`src/rtl/ap_ctrl_pkg.sv`:
```
// State encodings and shared constants for the fetch-side control path.
// The program counter compares against ST_SENT_INS, so these values are fixed.
package ap_ctrl_pkg;

    typedef enum logic [3:0] {
        ST_START     = 4'd1,
        ST_LOAD_REQ  = 4'd2,
        ST_SENT_INS  = 4'd3,
        ST_LOAD_DATA = 4'd4
    } ins_cache_state_e;

    localparam int unsigned LOAD_TIMES_W   = 10;
    // One instruction occupies 8 bytes in DDR.
    localparam int unsigned INS_BYTES_LOG2 = 3;

endpackage

```
`src/rtl/instruction_cache_if.sv`:
```
// DDR block-read port between the instruction cache (master) and the memory controller (slave).
interface instruction_cache_if #(
    parameter int unsigned ADDR_WIDTH_MEM = 16,
    parameter int unsigned ISA_WIDTH      = 64,
    parameter int unsigned DDR_ADDR_WIDTH = 28
);
    logic                      ddr_rd_req;
    logic [DDR_ADDR_WIDTH-1:0] ddr_rd_addr;
    logic [ADDR_WIDTH_MEM-1:0] ddr_rd_len;
    logic                      ddr_rd_ack;
    logic [ISA_WIDTH-1:0]      ddr_rd_data;
    logic                      ddr_rd_data_valid;

    modport master (
        output ddr_rd_req, ddr_rd_addr, ddr_rd_len,
        input  ddr_rd_ack, ddr_rd_data, ddr_rd_data_valid
    );

    modport slave (
        input  ddr_rd_req, ddr_rd_addr, ddr_rd_len,
        output ddr_rd_ack, ddr_rd_data, ddr_rd_data_valid
    );
endinterface

```
`src/rtl/instruction_cache_ins_ram.sv`:
```
// Single-port instruction window store with registered read; the read register
// doubles as the cache's ins_out and holds its value when not read.
module ins_ram #(
    parameter int unsigned DEPTH = 64,
    parameter int unsigned WIDTH = 64
) (
    input  logic                     clk,
    input  logic                     rst,
    input  logic                     we,
    input  logic                     re,
    input  logic [$clog2(DEPTH)-1:0] addr,
    input  logic [WIDTH-1:0]         wdata,
    output logic [WIDTH-1:0]         rdata
);
    logic [WIDTH-1:0] mem [DEPTH];
    logic [WIDTH-1:0] rdata_q;

    always_ff @(posedge clk) begin
        if (we) begin
            mem[addr] <= wdata;
        end
    end

    always_ff @(posedge clk) begin
        if (rst) begin
            rdata_q <= '0;
        end else if (re) begin
            rdata_q <= mem[addr];
        end
    end

    assign rdata = rdata_q;

endmodule

```
`src/rtl/instruction_cache.sv`:
```
// One-window instruction cache: refills an ISA_DEPTH-instruction window from DDR
// whenever addr_ins leaves it, and serves one instruction per cycle while hitting.
module instruction_cache
    import ap_ctrl_pkg::*;
#(
    parameter int unsigned               ADDR_WIDTH_MEM  = 16,
    parameter int unsigned               ISA_DEPTH       = 64,
    parameter int unsigned               TOTAL_ISA_DEPTH = 128,
    parameter int unsigned               ISA_WIDTH       = 64,
    parameter int unsigned               DDR_ADDR_WIDTH  = 28,
    parameter logic [DDR_ADDR_WIDTH-1:0] ISA_BASE_ADDR   = '0
) (
    input  logic                      clk,
    input  logic                      rst,
    input  logic [ADDR_WIDTH_MEM-1:0] addr_ins,
    output logic [ISA_WIDTH-1:0]      ins_out,
    output logic [ADDR_WIDTH_MEM-1:0] addr_ins_out,
    output logic                      ins_cache_rdy,
    output logic [3:0]                st_cur_ins_cache,
    output logic [LOAD_TIMES_W-1:0]   load_times,
    instruction_cache_if.master       ddr
);
    localparam int unsigned BEAT_W = $clog2(ISA_DEPTH);

    ins_cache_state_e          state_q, state_d;
    logic [LOAD_TIMES_W-1:0]   load_times_q, load_times_d;
    logic [LOAD_TIMES_W-1:0]   target_q, target_d;
    logic [BEAT_W-1:0]         beat_cnt_q, beat_cnt_d;
    logic                      req_q, req_d;
    logic [DDR_ADDR_WIDTH-1:0] rd_addr_q, rd_addr_d;
    logic                      rdy_q, rdy_d;
    logic [ADDR_WIDTH_MEM-1:0] addr_ins_out_q, addr_ins_out_d;

    logic [ADDR_WIDTH_MEM-1:0] win_idx;
    logic                      in_range, hit;
    logic                      ram_we, ram_re;
    logic [BEAT_W-1:0]         ram_addr;

    function automatic logic [DDR_ADDR_WIDTH-1:0] blk_addr(input logic [LOAD_TIMES_W-1:0] win);
        return ISA_BASE_ADDR + (DDR_ADDR_WIDTH'(win) << (BEAT_W + INS_BYTES_LOG2));
    endfunction

    assign win_idx  = addr_ins >> BEAT_W;
    assign in_range = 32'(addr_ins) < TOTAL_ISA_DEPTH;
    // load_times is window+1, so the loaded window is load_times-1.
    assign hit      = in_range && (win_idx == ADDR_WIDTH_MEM'(load_times_q) - ADDR_WIDTH_MEM'(1));

    always_comb begin
        state_d        = state_q;
        load_times_d   = load_times_q;
        target_d       = target_q;
        beat_cnt_d     = beat_cnt_q;
        req_d          = 1'b0;
        rd_addr_d      = rd_addr_q;
        rdy_d          = rdy_q;
        addr_ins_out_d = addr_ins_out_q;
        ram_we         = 1'b0;
        ram_re         = 1'b0;
        ram_addr       = addr_ins[BEAT_W-1:0];

        unique case (state_q)
            ST_START: begin
                target_d  = '0;
                req_d     = 1'b1;
                rd_addr_d = blk_addr('0);
                state_d   = ST_LOAD_REQ;
            end
            ST_LOAD_REQ: begin
                req_d = ~ddr.ddr_rd_ack;
                if (ddr.ddr_rd_ack) begin
                    state_d = ST_LOAD_DATA;
                end
            end
            ST_LOAD_DATA: begin
                if (ddr.ddr_rd_data_valid) begin
                    ram_we     = 1'b1;
                    ram_addr   = beat_cnt_q;
                    beat_cnt_d = beat_cnt_q + BEAT_W'(1);
                    if (beat_cnt_q == BEAT_W'(ISA_DEPTH - 1)) begin
                        beat_cnt_d   = '0;
                        load_times_d = target_q + LOAD_TIMES_W'(1);
                        state_d      = ST_SENT_INS;
                    end
                end
            end
            ST_SENT_INS: begin
                if (hit) begin
                    ram_re         = 1'b1;
                    addr_ins_out_d = addr_ins;
                    rdy_d          = 1'b1;
                end else if (in_range) begin
                    rdy_d     = 1'b0;
                    target_d  = LOAD_TIMES_W'(win_idx);
                    req_d     = 1'b1;
                    rd_addr_d = blk_addr(LOAD_TIMES_W'(win_idx));
                    state_d   = ST_LOAD_REQ;
                end else begin
                    // Jump-pending and other out-of-range indices park here without loading.
                    rdy_d = 1'b0;
                end
            end
            default: state_d = ST_START;
        endcase
    end

    always_ff @(posedge clk) begin
        if (rst) begin
            state_q        <= ST_START;
            load_times_q   <= '0;
            target_q       <= '0;
            beat_cnt_q     <= '0;
            req_q          <= 1'b0;
            rd_addr_q      <= '0;
            rdy_q          <= 1'b0;
            addr_ins_out_q <= '0;
        end else begin
            state_q        <= state_d;
            load_times_q   <= load_times_d;
            target_q       <= target_d;
            beat_cnt_q     <= beat_cnt_d;
            req_q          <= req_d;
            rd_addr_q      <= rd_addr_d;
            rdy_q          <= rdy_d;
            addr_ins_out_q <= addr_ins_out_d;
        end
    end

    ins_ram #(
        .DEPTH (ISA_DEPTH),
        .WIDTH (ISA_WIDTH)
    ) u_ins_ram (
        .clk   (clk),
        .rst   (rst),
        .we    (ram_we),
        .re    (ram_re),
        .addr  (ram_addr),
        .wdata (ddr.ddr_rd_data),
        .rdata (ins_out)
    );

    assign addr_ins_out     = addr_ins_out_q;
    assign ins_cache_rdy    = rdy_q;
    assign st_cur_ins_cache = state_q;
    assign load_times       = load_times_q;
    assign ddr.ddr_rd_req   = req_q;
    assign ddr.ddr_rd_addr  = rd_addr_q;
    assign ddr.ddr_rd_len   = ADDR_WIDTH_MEM'(ISA_DEPTH);

endmodule

```
`src/flat_wrapper.sv`:
```
// flat-port wrapper written by rule: the top's interface ports become plain ports
module instruction_cache_flat import ap_ctrl_pkg::*;
#(
    parameter int unsigned               ADDR_WIDTH_MEM  = 16,
    parameter int unsigned               ISA_DEPTH       = 64,
    parameter int unsigned               TOTAL_ISA_DEPTH = 128,
    parameter int unsigned               ISA_WIDTH       = 64,
    parameter int unsigned               DDR_ADDR_WIDTH  = 28,
    parameter logic [DDR_ADDR_WIDTH-1:0] ISA_BASE_ADDR   = '0
)
  (clk, rst, addr_ins, ins_out, addr_ins_out, ins_cache_rdy, st_cur_ins_cache, load_times, ddr_ddr_rd_req, ddr_ddr_rd_addr, ddr_ddr_rd_len, ddr_ddr_rd_ack, ddr_ddr_rd_data, ddr_ddr_rd_data_valid);
  instruction_cache_if #(.ADDR_WIDTH_MEM(ADDR_WIDTH_MEM), .ISA_WIDTH(ISA_WIDTH), .DDR_ADDR_WIDTH(DDR_ADDR_WIDTH)) ddr_i ();
  input  logic clk;
  input  logic rst;
  input  logic [ADDR_WIDTH_MEM-1:0] addr_ins;
  output logic [ISA_WIDTH-1:0] ins_out;
  output logic [ADDR_WIDTH_MEM-1:0] addr_ins_out;
  output logic ins_cache_rdy;
  output logic [3:0] st_cur_ins_cache;
  output logic [LOAD_TIMES_W-1:0] load_times;
  output wire logic [$bits(ddr_i.ddr_rd_req)-1:0] ddr_ddr_rd_req;
  output wire logic [$bits(ddr_i.ddr_rd_addr)-1:0] ddr_ddr_rd_addr;
  output wire logic [$bits(ddr_i.ddr_rd_len)-1:0] ddr_ddr_rd_len;
  input wire logic [$bits(ddr_i.ddr_rd_ack)-1:0] ddr_ddr_rd_ack;
  input wire logic [$bits(ddr_i.ddr_rd_data)-1:0] ddr_ddr_rd_data;
  input wire logic [$bits(ddr_i.ddr_rd_data_valid)-1:0] ddr_ddr_rd_data_valid;
  assign ddr_ddr_rd_req = ddr_i.ddr_rd_req;
  assign ddr_ddr_rd_addr = ddr_i.ddr_rd_addr;
  assign ddr_ddr_rd_len = ddr_i.ddr_rd_len;
  assign ddr_i.ddr_rd_ack = ddr_ddr_rd_ack;
  assign ddr_i.ddr_rd_data = ddr_ddr_rd_data;
  assign ddr_i.ddr_rd_data_valid = ddr_ddr_rd_data_valid;
  instruction_cache #(.ADDR_WIDTH_MEM(ADDR_WIDTH_MEM), .ISA_DEPTH(ISA_DEPTH), .TOTAL_ISA_DEPTH(TOTAL_ISA_DEPTH), .ISA_WIDTH(ISA_WIDTH), .DDR_ADDR_WIDTH(DDR_ADDR_WIDTH), .ISA_BASE_ADDR(ISA_BASE_ADDR)) u_core (.clk(clk), .rst(rst), .addr_ins(addr_ins), .ins_out(ins_out), .addr_ins_out(addr_ins_out), .ins_cache_rdy(ins_cache_rdy), .st_cur_ins_cache(st_cur_ins_cache), .load_times(load_times), .ddr(ddr_i));
endmodule
```
`config.mk`:
```
export PLATFORM = asap7
export DESIGN_NAME = instruction_cache_flat
export DESIGN_NICKNAME = d
export VERILOG_FILES = /design/src/rtl/ap_ctrl_pkg.sv /design/src/rtl/instruction_cache_if.sv /design/src/rtl/instruction_cache_ins_ram.sv /design/src/rtl/instruction_cache.sv /design/src/flat_wrapper.sv
export SDC_FILE = /design/constraint.sdc
export NUM_CORES = 2
export LEC_CHECK = 0
export BUFFER_PORTS_ARGS = -buffer_cell BUFx2_ASAP7_75t_R
export CELL_PAD_IN_SITES_DETAIL_PLACEMENT = 0
export CELL_PAD_IN_SITES_GLOBAL_PLACEMENT = 1
export CORE_ASPECT_RATIO = 1.1
export CORE_MARGIN = 1.2
export CORE_UTILIZATION = 45
export CORNER = WC
export CTS_CLUSTER_SIZE = 28
export DETAILED_ROUTE_END_ITERATION = 6
export PLACE_DENSITY_LB_ADDON = 0.1
export SYNTH_ARGS = -nofsm -noshare
export SYNTH_HDL_FRONTEND = slang
export SYNTH_SLANG_ARGS = --single-unit
```
`constraint.sdc`:
```
# times in ps, capacitances in fF
create_clock -name clk -period 702 [get_ports clk]
set_input_delay 140.4 -clock clk [delete_from_list [all_inputs] [get_ports clk]]
set_output_delay 140.4 -clock clk [all_outputs]
set_load 1 [all_outputs]
```
==> run summary <==
Outcome -> complete, but fails checks
Violated checks -> setup timing
Die Height -> 83.0 µm
Worst setup slack after placement -> -104 ps
Layout Skew -> 20.6 ps
FF+latch area -> 1230 µm²
Insertion delay of the later-clocked pin in the worst-skew pair -> 197 ps
Ratio of final minimum period to clock period -> 107%
Buffers from clock root to sink, at most -> 4
Routed vias/inst -> 9.76
Weighted congestion reported at the end of routability-driven placement -> 0.633
Number of detailed-route iterations in the first pass -> 6
Clock-pin slew reported for the worst setup and hold paths after clock tree synthesis -> 23 ps
Areal power density over the cells -> 4000 nW/µm²
Maximum fanout along the worst path -> 21
DRC violations left -> 0
Adder and majority gate portion of the synthesized area -> 0%
Setup WS post-layout -> -46.6 ps
Hold Crit Class -> in -> reg
Critical path capture point -> u_core.u_ins_ram.rdata[55]
Total power consumption of the routed design -> 11.9 mW
Filler instances -> 29600
Antenna viol nets, final -> 0
Core Area -> 5890 µm²
Hold violation count in the final report -> 0
Initial core utilization -> 45.1%
Count of clock tree sinks -> 4207
Multi-input gate area in the final layout -> 1250 µm²
Total Routed Length -> 105000 µm
CTS tree -> built
Wire length on M3 -> 50000 µm
Sum of net half-perimeters after detailed placement -> 72800 µm
DIE AREA -> 6280 µm²
Number of diodes -> 0
Number of setup violations in the final report -> 390
Wl on M2 -> 37600 µm
CTS root buf -> BUFx16f_ASAP7_75t_R
Layout cell share with drive strength beyond 1 -> 29.9%
PortBufs -> 188
Register bit total from synthesis -> 4207
Total of max-cap violations -> 0
Leak pwr -> 43000 nW
Clock buffers created by TritonCTS -> 235
Xor-xnor portion of the synthesized cell area -> 0.0784%
Endpoint kind of the worst setup timing path -> register
Dominant combinational cell family by area after synthesis -> compound AO/OA/AOI/OAI gates
GRT Total Usage -> 18.8%
Layout Nets -> 20300
Required time of the critical path -> 869 ps
Worst Path Class, Setup -> reg -> reg
Transition at the pin with the smallest max-transition slack -> 307 ps
IO Pins -> 224
Main synth FF type -> DFFHQNx1_ASAP7_75t_R
Number of slew-limit violations in the final report -> 0
Kind of launch point of the worst setup path -> register
Avg Synthesized Cell Area -> 0.137 µm²
Startpoint of the most critical register-to-register path -> u_core.st_cur_ins_cache[1]
Post-synthesis instance total -> 19400
Max-slew headroom at the worst pin -> 4.22%
Pin count of the biggest net entering global routing -> 65
Routed WL per cell -> 4.91 µm
Register-to-Register Path Depth -> 11
Die width -> 75.7 µm
Vias after detailed routing -> 208000
Core utilization of the finished layout -> 50.5%
Deepest level of the CTS H-tree -> 4
Overall overflow remaining after global route -> 0
Number of DRC markers after the initial detailed-route iteration -> 5617
Unique cell type count in the Yosys netlist -> 48
Simple-gate share of the synthesized area -> 17.7%
Vias in the first global route -> 163000
Share of async-settable or async-resettable flops after synthesis -> 0%
Post-synthesis compound-gate area fraction -> 29.1%
Fraction of the yosys area taken by sequential cells -> 46.1%
Highest achievable clock rate -> 1.34 GHz
M4 Routed Length -> 14100 µm
Site row count -> 298
Setup repair after global routing missed its margin -> true
Final min period -> 749 ps
Maximum ir drop on the vdd rail -> 2.85 mV
Worst reg2reg setup slack -> -47 ps
Worst flop-to-flop path endpoint -> u_core.u_ins_ram.rdata[55]
Post-synthesis instance area -> 2660 µm²
Layout area overhead -> 11.8%
Number of warning messages in the yosys log -> 1
Wire length of the first global-routing pass -> 135000 µm
Critical path data arrival time -> 916 ps
CP startpoint -> u_core.st_cur_ins_cache[1]
[synth_stat cells, types with 2 or more instances]
cell type | instances | area share, %
DFFHQNx1_ASAP7_75t_R | 4207 | 46
AO21x1_ASAP7_75t_R | 4168 | 14
NOR2x1_ASAP7_75t_R | 3449 | 11
BUFx2_ASAP7_75t_R | 1954 | 5.4
OA21x2_ASAP7_75t_R | 1022 | 3.9
NAND2x1_ASAP7_75t_R | 716 | 2.4
INVx1_ASAP7_75t_R | 483 | 0.79
OA33x2_ASAP7_75t_R | 398 | 2.2
AND3x1_ASAP7_75t_R | 350 | 1.2
OA211x2_ASAP7_75t_R | 343 | 1.5
OA222x2_ASAP7_75t_R | 331 | 2.2
BUFx3_ASAP7_75t_R | 234 | 0.77
OR2x2_ASAP7_75t_R | 226 | 0.74
OA22x2_ASAP7_75t_R | 197 | 1.1
OR3x1_ASAP7_75t_R | 196 | 0.64
AND2x2_ASAP7_75t_R | 156 | 0.51
AOI21x1_ASAP7_75t_R | 138 | 0.61
OAI21x1_ASAP7_75t_R | 116 | 0.51
AO31x2_ASAP7_75t_R | 105 | 0.92
AO32x1_ASAP7_75t_R | 94 | 0.41
AND4x1_ASAP7_75t_R | 74 | 0.28
OAI22x1_ASAP7_75t_R | 69 | 0.38
AO221x1_ASAP7_75t_R | 53 | 0.29
OR4x1_ASAP7_75t_R | 49 | 0.19
AND5x1_ASAP7_75t_R | 48 | 0.21
AOI221x1_ASAP7_75t_R | 47 | 0.36
AOI211x1_ASAP7_75t_R | 31 | 0.20
AO211x2_ASAP7_75t_R | 30 | 0.26
OA31x2_ASAP7_75t_R | 29 | 0.24
OR5x1_ASAP7_75t_R | 27 | 0.12
AO33x2_ASAP7_75t_R | 26 | 0.14
AO222x2_ASAP7_75t_R | 13 | 0.086
NAND3x1_ASAP7_75t_R | 11 | 0.066
AOI22x1_ASAP7_75t_R | 9 | 0.049
BUFx4f_ASAP7_75t_R | 9 | 0.039
BUFx6f_ASAP7_75t_R | 9 | 0.049
XNOR2x2_ASAP7_75t_R | 7 | 0.042
XOR2x2_ASAP7_75t_R | 6 | 0.036
AND2x4_ASAP7_75t_R | 3 | 0.016
AO22x2_ASAP7_75t_R | 3 | 0.016
OA221x2_ASAP7_75t_R | 3 | 0.026
AO22x1_ASAP7_75t_R | 2 | 0.0099
NAND2x2_ASAP7_75t_R | 2 | 0.011
OR4x2_ASAP7_75t_R | 2 | 0.0088
[registers in the layout, summed over array words and instances (netlist names)]
signal                   cells
u_core.u_ins_ram.rdata      64
u_core.addr_ins_out         16
u_core.ddr.ddr_rd_req        1
u_core.ins_cache_rdy         1
u_core.st_cur_ins_cache      3
u_core.beat_cnt_q            6
u_core.target_q             10
u_core.u_ins_ram.mem      4096
u_core.load_times           10
[cells by family (layout without fill, tap and decap cells)]
kind of cell | count (synthesis) | in the layout
other | 2 | 35
and+or+nand+nor | 5310 | 5311
DFF | 4207 | 4207
xor gates and xnor gates | 13 | 13
buffers and inverters | 2690 | 3649
AOI/OAI and AO/OA | 7227 | 7227
[per-stage QoR]
step                hold WS [ps]  setup TNS [ps]  std cells  cell area [µm²]
floorplan                   82.9               0      19500             2660
global placement            87.3         -152883      20700             2790
detailed placement          86.8         -151664      20700             2790
CTS                       0.0126            -567      21300             2950
global route                17.2           -4039      21300             2970
finish                      34.3           -3250      21300             2970
[cell usage in the layout (no fill, tap or decap), types with 136 or more instances in the layout]
cell and instances:
DFFHQNx1_ASAP7_75t_R 4206, AO21x1_ASAP7_75t_R 4162, NOR2x1_ASAP7_75t_R 3445, BUFx2_ASAP7_75t_R 1063, OA21x2_ASAP7_75t_R 1022, BUFx6f_ASAP7_75t_R 875
NAND2x1_ASAP7_75t_R 708, INVx1_ASAP7_75t_R 482, BUFx3_ASAP7_75t_R 425, OA33x2_ASAP7_75t_R 398, OA211x2_ASAP7_75t_R 343, AND3x1_ASAP7_75t_R 336
OA222x2_ASAP7_75t_R 331, BUFx24_ASAP7_75t_R 237, OR2x2_ASAP7_75t_R 225, OA22x2_ASAP7_75t_R 197, OR3x1_ASAP7_75t_R 194, BUFx12f_ASAP7_75t_R 174
AOI21x1_ASAP7_75t_R 138, AND2x2_ASAP7_75t_R 136
[worst min path at each step]
stage | startpoint | to | cells after the start
after floorplan | u_core.u_ins_ram.rdata[6] | u_core.u_ins_ram.rdata[6] | 1
after global placement | u_core.addr_ins_out[10] | u_core.addr_ins_out[10] | 2
after detailed placement | u_core.target_q[2] | u_core.target_q[2] | 1
after CTS | ddr_ddr_rd_data[52] | u_core.u_ins_ram.mem[24][52] | 2
after global routing | ddr_ddr_rd_data[36] | u_core.u_ins_ram.mem[6][36] | 2
final | ddr_ddr_rd_data[36] | u_core.u_ins_ram.mem[6][36] | 2
[layout make-up]
type	count	share of cell area [%]
clock buffers	379	4.26
flip-flops and latches	4207	41.3
well taps	896	0.879
multi-input cells	12600	42.0
clock inverters	52	0.198
repair buffers	2734	10.6
tie cells	35	0.0515
inverters	484	0.717
[worst max-delay path, stage by stage, from the launching register on]
cell	delay, ps
DFFHQNx1_ASAP7_75t_R	100
AND2x6_ASAP7_75t_R	61
AO31x2_ASAP7_75t_R	72
BUFx3_ASAP7_75t_R	42
BUFx6f_ASAP7_75t_R	40
BUFx6f_ASAP7_75t_R	63
AO21x1_ASAP7_75t_R	47
OA21x2_ASAP7_75t_R	34
OA222x2_ASAP7_75t_R	51
AO31x2_ASAP7_75t_R	36
AND5x1_ASAP7_75t_R	68
AOI221x1_ASAP7_75t_R	29
[routing by layer]
| layer | vias up | GRT usage [%] | part of all wire [%] |
|---|---|---|---|
| M2 | 121000 | 43.1 | 36 |
| M5 | 41 | 3.33 | 2.8 |
| M3 | 16700 | 38.3 | 48 |
| M4 | 1487 | 6.88 | 13 |
| M6 | 18 | 0.0978 | 0.063 |
| M7 | - | 0.104 | 0.078 |
| M1 | 69200 | - | - |
[where the power goes]
| group | total [mW] | leakage [nW] | internal (mW) | switching [mW] |
|---|---|---|---|---|
| Clock | 5.27 | 2870 | 3.17 | 2.09 |
| Combinational | 0.982 | 26300 | 0.435 | 0.520 |
| Sequential | 5.64 | 13900 | 5.61 | 0.0148 |
[timing repair]
item                                    in CTS  in global routing
hold endpoints to repair                   221                  0
resized for setup                          378                311
endpoints found under the setup margin    2400               1607
gates cloned                                11                 25
setup buffers                               68                 65
hold buffers                                28                  0
pin swaps                                   57                 80
(Power assumes the default switching activity.)
